<file path="src/rtl/op_decoder.sv">
// Host-to-device packet decoder: deserialises 40-bit MSB-first packets and turns
// the op byte into registered command pulses and held state registers.
//
// state   | meaning
// IDLE    | waiting for in_frame_start; stray bits ignored
// SHIFT   | collecting packet bits into the shift register
// DECODE  | one cycle: full packet present, decode op byte
// DISCARD | overlong packet seen; ignore bits until next start
module op_decoder #(
  parameter int          FRAME_BITS      = 40,
  parameter logic [7:0]  OP_AUDIO_SAMPLE = 8'h07,
  parameter logic [7:0]  OP_AUDIO_CTRL   = 8'hC7,
  parameter logic [7:0]  OP_KBD          = 8'hC5
) (
  input  logic        clk,
  input  logic        n_reset,
  input  logic        in_frame_start,
  input  logic        in_bit,
  input  logic        in_bit_valid,
  output logic [31:0] audio_sample,
  output logic        audio_sample_valid,
  output logic        audio_enabled,
  output logic [7:0]  audio_mode,
  output logic        kbd_query,
  output logic [1:0]  led_state,
  output logic        power_request,
  output logic        unknown_op,
  output logic        frame_error
);

  localparam int CW = $clog2(FRAME_BITS + 1);
  localparam logic [CW-1:0] LAST_BIT = CW'(FRAME_BITS - 1);

  typedef enum logic [1:0] {IDLE, SHIFT, DECODE, DISCARD} state_t;

  state_t                 state_q, state_nxt;
  logic [CW-1:0]          cnt_q, cnt_nxt;
  logic [FRAME_BITS-1:0]  shift_q, shift_nxt;

  logic [31:0] sample_nxt;
  logic [7:0]  mode_nxt;
  logic        enabled_nxt;
  logic [1:0]  led_nxt;
  logic        sample_valid_nxt, kbd_query_nxt, power_nxt, unknown_nxt, ferr_nxt;
  logic        begin_frame, take_bit;
  logic [7:0]  op_byte, sub_op;

  assign op_byte = shift_q[FRAME_BITS-1 -: 8];
  assign sub_op  = shift_q[FRAME_BITS-9 -: 8];

  always_comb begin
    state_nxt        = state_q;
    cnt_nxt          = cnt_q;
    shift_nxt        = shift_q;
    sample_nxt       = audio_sample;
    mode_nxt         = audio_mode;
    enabled_nxt      = audio_enabled;
    led_nxt          = led_state;
    sample_valid_nxt = 1'b0;
    kbd_query_nxt    = 1'b0;
    power_nxt        = 1'b0;
    unknown_nxt      = 1'b0;
    ferr_nxt         = 1'b0;
    begin_frame      = 1'b0;
    take_bit         = 1'b0;

    case (state_q)
      IDLE: begin
        begin_frame = in_frame_start;
      end
      SHIFT: begin
        if (in_frame_start) begin
          begin_frame = 1'b1;
          ferr_nxt    = 1'b1;
        end else if (in_bit_valid) begin
          take_bit = 1'b1;
          if (cnt_q == LAST_BIT) state_nxt = DECODE;
        end
      end
      DECODE: begin
        state_nxt = IDLE;
        case (op_byte)
          OP_AUDIO_SAMPLE: begin
            sample_nxt       = shift_q[31:0];
            sample_valid_nxt = 1'b1;
          end
          OP_AUDIO_CTRL: begin
            mode_nxt    = sub_op;
            enabled_nxt = (sub_op != 8'h00);
          end
          OP_KBD: begin
            case (sub_op)
              8'hEF:   kbd_query_nxt = 1'b1;
              8'h00:   led_nxt       = shift_q[17:16];
              8'hC0:   power_nxt     = 1'b1;
              default: unknown_nxt   = 1'b1;
            endcase
          end
          default: unknown_nxt = 1'b1;
        endcase
        // A bit right after the 40th is an overlong frame; the decoded result still goes out.
        if (in_frame_start) begin
          begin_frame = 1'b1;
        end else if (in_bit_valid) begin
          ferr_nxt  = 1'b1;
          state_nxt = DISCARD;
        end
      end
      DISCARD: begin
        begin_frame = in_frame_start;
      end
    endcase

    // Start wins over a coincident bit strobe: that bit becomes bit 39 of the new frame.
    if (begin_frame) begin
      state_nxt = SHIFT;
      cnt_nxt   = '0;
      take_bit  = in_bit_valid;
    end
    if (take_bit) begin
      shift_nxt = {shift_q[FRAME_BITS-2:0], in_bit};
      cnt_nxt   = begin_frame ? CW'(1) : cnt_q + CW'(1);
    end
  end

  always_ff @(posedge clk or negedge n_reset) begin
    if (!n_reset) begin
      state_q            <= IDLE;
      cnt_q              <= '0;
      shift_q            <= '0;
      audio_sample       <= '0;
      audio_sample_valid <= 1'b0;
      audio_enabled      <= 1'b0;
      audio_mode         <= '0;
      kbd_query          <= 1'b0;
      led_state          <= '0;
      power_request      <= 1'b0;
      unknown_op         <= 1'b0;
      frame_error        <= 1'b0;
    end else begin
      state_q            <= state_nxt;
      cnt_q              <= cnt_nxt;
      shift_q            <= shift_nxt;
      audio_sample       <= sample_nxt;
      audio_sample_valid <= sample_valid_nxt;
      audio_enabled      <= enabled_nxt;
      audio_mode         <= mode_nxt;
      kbd_query          <= kbd_query_nxt;
      led_state          <= led_nxt;
      power_request      <= power_nxt;
      unknown_op         <= unknown_nxt;
      frame_error        <= ferr_nxt;
    end
  end

endmodule

</file>
<file path="config.mk">
export PLATFORM = asap7
export DESIGN_NAME = op_decoder
export DESIGN_NICKNAME = d
export VERILOG_FILES = /design/src/rtl/op_decoder.sv
export SDC_FILE = /design/constraint.sdc
export NUM_CORES = 1
export LEC_CHECK = 0
export ABC_AREA = 1
export BUFFER_PORTS_ARGS = -buffer_cell BUFx2_ASAP7_75t_R
export CAP_MARGIN = 20
export CORE_MARGIN = 1.2
export CORE_UTILIZATION = 45
export CORNER = BC
export CTS_BUF_LIST = BUFx2_ASAP7_75t_R
export DETAILED_ROUTE_END_ITERATION = 7
export HOLD_SLACK_MARGIN = 2.0
export SYNTH_ARGS = -nofsm -noshare
export SYNTH_HDL_FRONTEND = slang
export SYNTH_SLANG_ARGS = --single-unit
export TNS_END_PERCENT = 50
</file>
<file path="constraint.sdc">
# times in ps, capacitances in fF
create_clock -name clk -period 390 [get_ports clk]
set_clock_uncertainty 10 [all_clocks]
set_input_delay 0 -clock clk [delete_from_list [all_inputs] [get_ports clk]]
set_output_delay 0 -clock clk [all_outputs]
set_load 10 [all_outputs]
</file>
==> out/summary.txt <==
Status: finished clean
Die ar.: 240 µm²
Leak pwr: 0.0413 µW
FILL cells: 858
Worst Setup End Kind: flip-flop
Final cell count without fillers: 775
Clk sink count: 96
Post-DRT Antenna Nets: 0
Synth Register Bits: 96
Max-Cap Viols: 0
PD cells: 8930 nW/µm²
Worst slack at placement: 87.2 ps
DP Cell Count: 736
Clock Path Buffers: 2
Synth Cell Area: 77.1 µm²
Yosys warns: 1
RSZ-0062 raised after global routing: no
Starting density of the core: 46.7%
Post-synth top area cell: DFFASRHQNx1
FP Rows: 47
Async S/R FF share, synth: 100%
GRT Total Usage: 6.53%
Min-Delay Path Class: in2async
Max-slew violations: 0
H-tree Lvls: 3
Final nets: 682
Sw Share: 43.8%
Final Cycle Share: 79.5%
Sw power: 348 µW
Required @ worst endpoint: 418 ps
Maximum vdd ir drop: 0.00257 V
Antenna diode count: 0
Final Hold Vio Count: 0
First-pass GRT wire length: 2070 µm
Clk pin slew, worst setup/hold paths: 32 ps
Max-slew headroom at the worst pin: 35.1%
Area Growth Syn to Fin: 15.4%
P_int: 446 µW
Via Count: 4,485
Share of cells above drive strength 1: 25.4%
Clock network power share: 21.0%
Worst path slowest cell: NAND2x2
Vias per cell: 5.79
Most frequent cell after synthesis: INVx1
Register area: 36.4 µm²
Pin count of the biggest net entering global routing: 97
IO Pins: 53
Area occupied by multi-input gates: 33.6 µm²
Final setup viols: 0
Core area: 165 µm²
Buffer count from post-CTS setup fixing: 0
Die height: 15.5 µm
Setup ws final: 79.9 ps
Syn_area_per_cell: 0.151 µm²
Total CTS buffers: 9
Post-DP HPWL: 864 µm
Top cells by area, synth: DFFASRHQNx1, NAND2x2, NAND3x1
Routed wire length: 1210 µm
Highest net fanout along the worst path: 17
CP dominant cell by count: NAND2x2
Post-synth top flop: DFFASRHQNx1
Sum Neg Setup Slack: 0 ps
CP arrival: 338 ps
IO Port Bufs: 52
Combinational Power Share: 32.0%
Clock Latency Late Sink: 51 ps
Vias in the first global route: 4,168
Root buf cell: BUFx2
Wirelength per Cell: 1.56 µm
Iter 0 DRT Violations: 110
DR DRC count: 0
Reg power frac: 47.0%
Post-CTS Hold Buffers: 23
Seq/Total Area, Yosys: 47.2%
R2R cell count: 6
CTS tree: built
Most common library cells after synthesis: INVx1, DFFASRHQNx1, NAND2x2, NOR2x1, NAND2x1
Worst path cell trace: NAND2x2, NOR3x2, NAND2x2, BUFx6f, NAND2x2, NAND2x2
Max Fclk: 3.23 GHz
Die X: 15.5 µm
Synth cell types: 27
Shortest period the worst path allows: 310 ps
Post-Synthesis Cells: 510
Crit Path Category: reg2reg
DR pass1 iterations: 3
Worst Max-Slew Pin Slew: 208 ps
Setup crit start kind: flip-flop
Area share of the largest cell type after synthesis: 47.2%
Worst path max stage delay: 71 ps
Final Wtd Congestion: 0.544
Total grt overflow: 0
[power groups by stage]
stage	combinational [µW]	sequential [µW]	clock [µW]
after detailed placement	248	381	0
after floorplan	223	376	0
after CTS	255	373	172
after global routing	269	376	183
final	254	373	167
after global placement	248	381	0
[metrics by stage]
step | cell area [µm²] | hold WS [ps] | power (µW) | utilization (%)
after floorplan | 81.2 | -26.9 | 599 | -
after global placement | 86.0 | 8.38 | 628 | 52.1
after detailed placement | 86.0 | 8.53 | 630 | 52.1
after CTS | 88.9 | 2.90 | 800 | 53.8
after global routing | 88.9 | 7.35 | 828 | 53.9
final | 88.9 | 2.98 | 794 | 53.9
[metal layers]
metal  track usage [%]  wire [µm]  vias to the layer above
M5                1.67         27                        0
M6                   0          0                        0
M4                1.92         81                       42
M1                   -          -                     1768
M3                12.0        577                      159
M2                16.6        525                     2516
M7                   0          0                        -
[logic make-up (layout without fill, tap and decap cells)]
logic type,count (synthesis),after routing,synth area share (%)
AOI/OAI and AO/OA,63,63,8.08
xor gates and xnor gates,2,2,0.416
buffers and inverters,124,200,9.14
DFF,96,96,47.2
other,1,96,0.0568
and+or+nand+nor,224,224,35.1
[path summary, 6_finish.rpt]
check,start,end,slack (ps)
max,state_q[0],audio_sample[14],80
min in group clk,in_bit,shift_q[0],11
max in group asynchronous,n_reset,audio_sample[5],294
min reg2reg,shift_q[19],audio_sample[19],34
min,n_reset,audio_sample[25],3
max reg2reg,state_q[0],audio_sample[14],80
[worst max-delay path, delay by kind of cell (launching register included)]
| kind | cells | cell delay, ps |
|---|---|---|
| flip-flops | 1 | 65 |
| buffers and inverters | 1 | 34 |
| AND/OR/NAND/NOR | 5 | 165 |
[cells in the final DEF (no fill, tap or decap), types with 4 or more instances in the layout]
master,instances
AO21x1,36
AOI21x1,5
BUFx2,84
BUFx3,4
DFFASRHQNx1,96
INVx1,101
NAND2x1,52
NAND2x2,60
NAND3x1,47
NOR2x1,54
OA21x2,8
OAI21x1,10
TIEHIx1,96
[flip-flops by register name, summed over array words and instances (netlist names)]
name                flops
kbd_query               1
audio_sample           32
frame_error             1
audio_enabled           1
cnt_q                   6
unknown_op              1
state_q                 2
led_state               2
shift_q                40
audio_mode              8
audio_sample_valid      1
power_request           1
[cell type report]
| type | instances | share of cell area (%) |
|---|---|---|
| Clock buffer | 9 | 0.738 |
| Clock inverter | 6 | 0.508 |
| Inverter | 102 | 5.03 |
| Multi-Input combinational cell | 289 | 37.8 |
| Sequential cell | 96 | 40.9 |
| Tap cell | 94 | 3.08 |
| Tie cell | 96 | 4.72 |
| Timing Repair Buffer | 83 | 7.23 |
(Power assumes the default switching activity.)
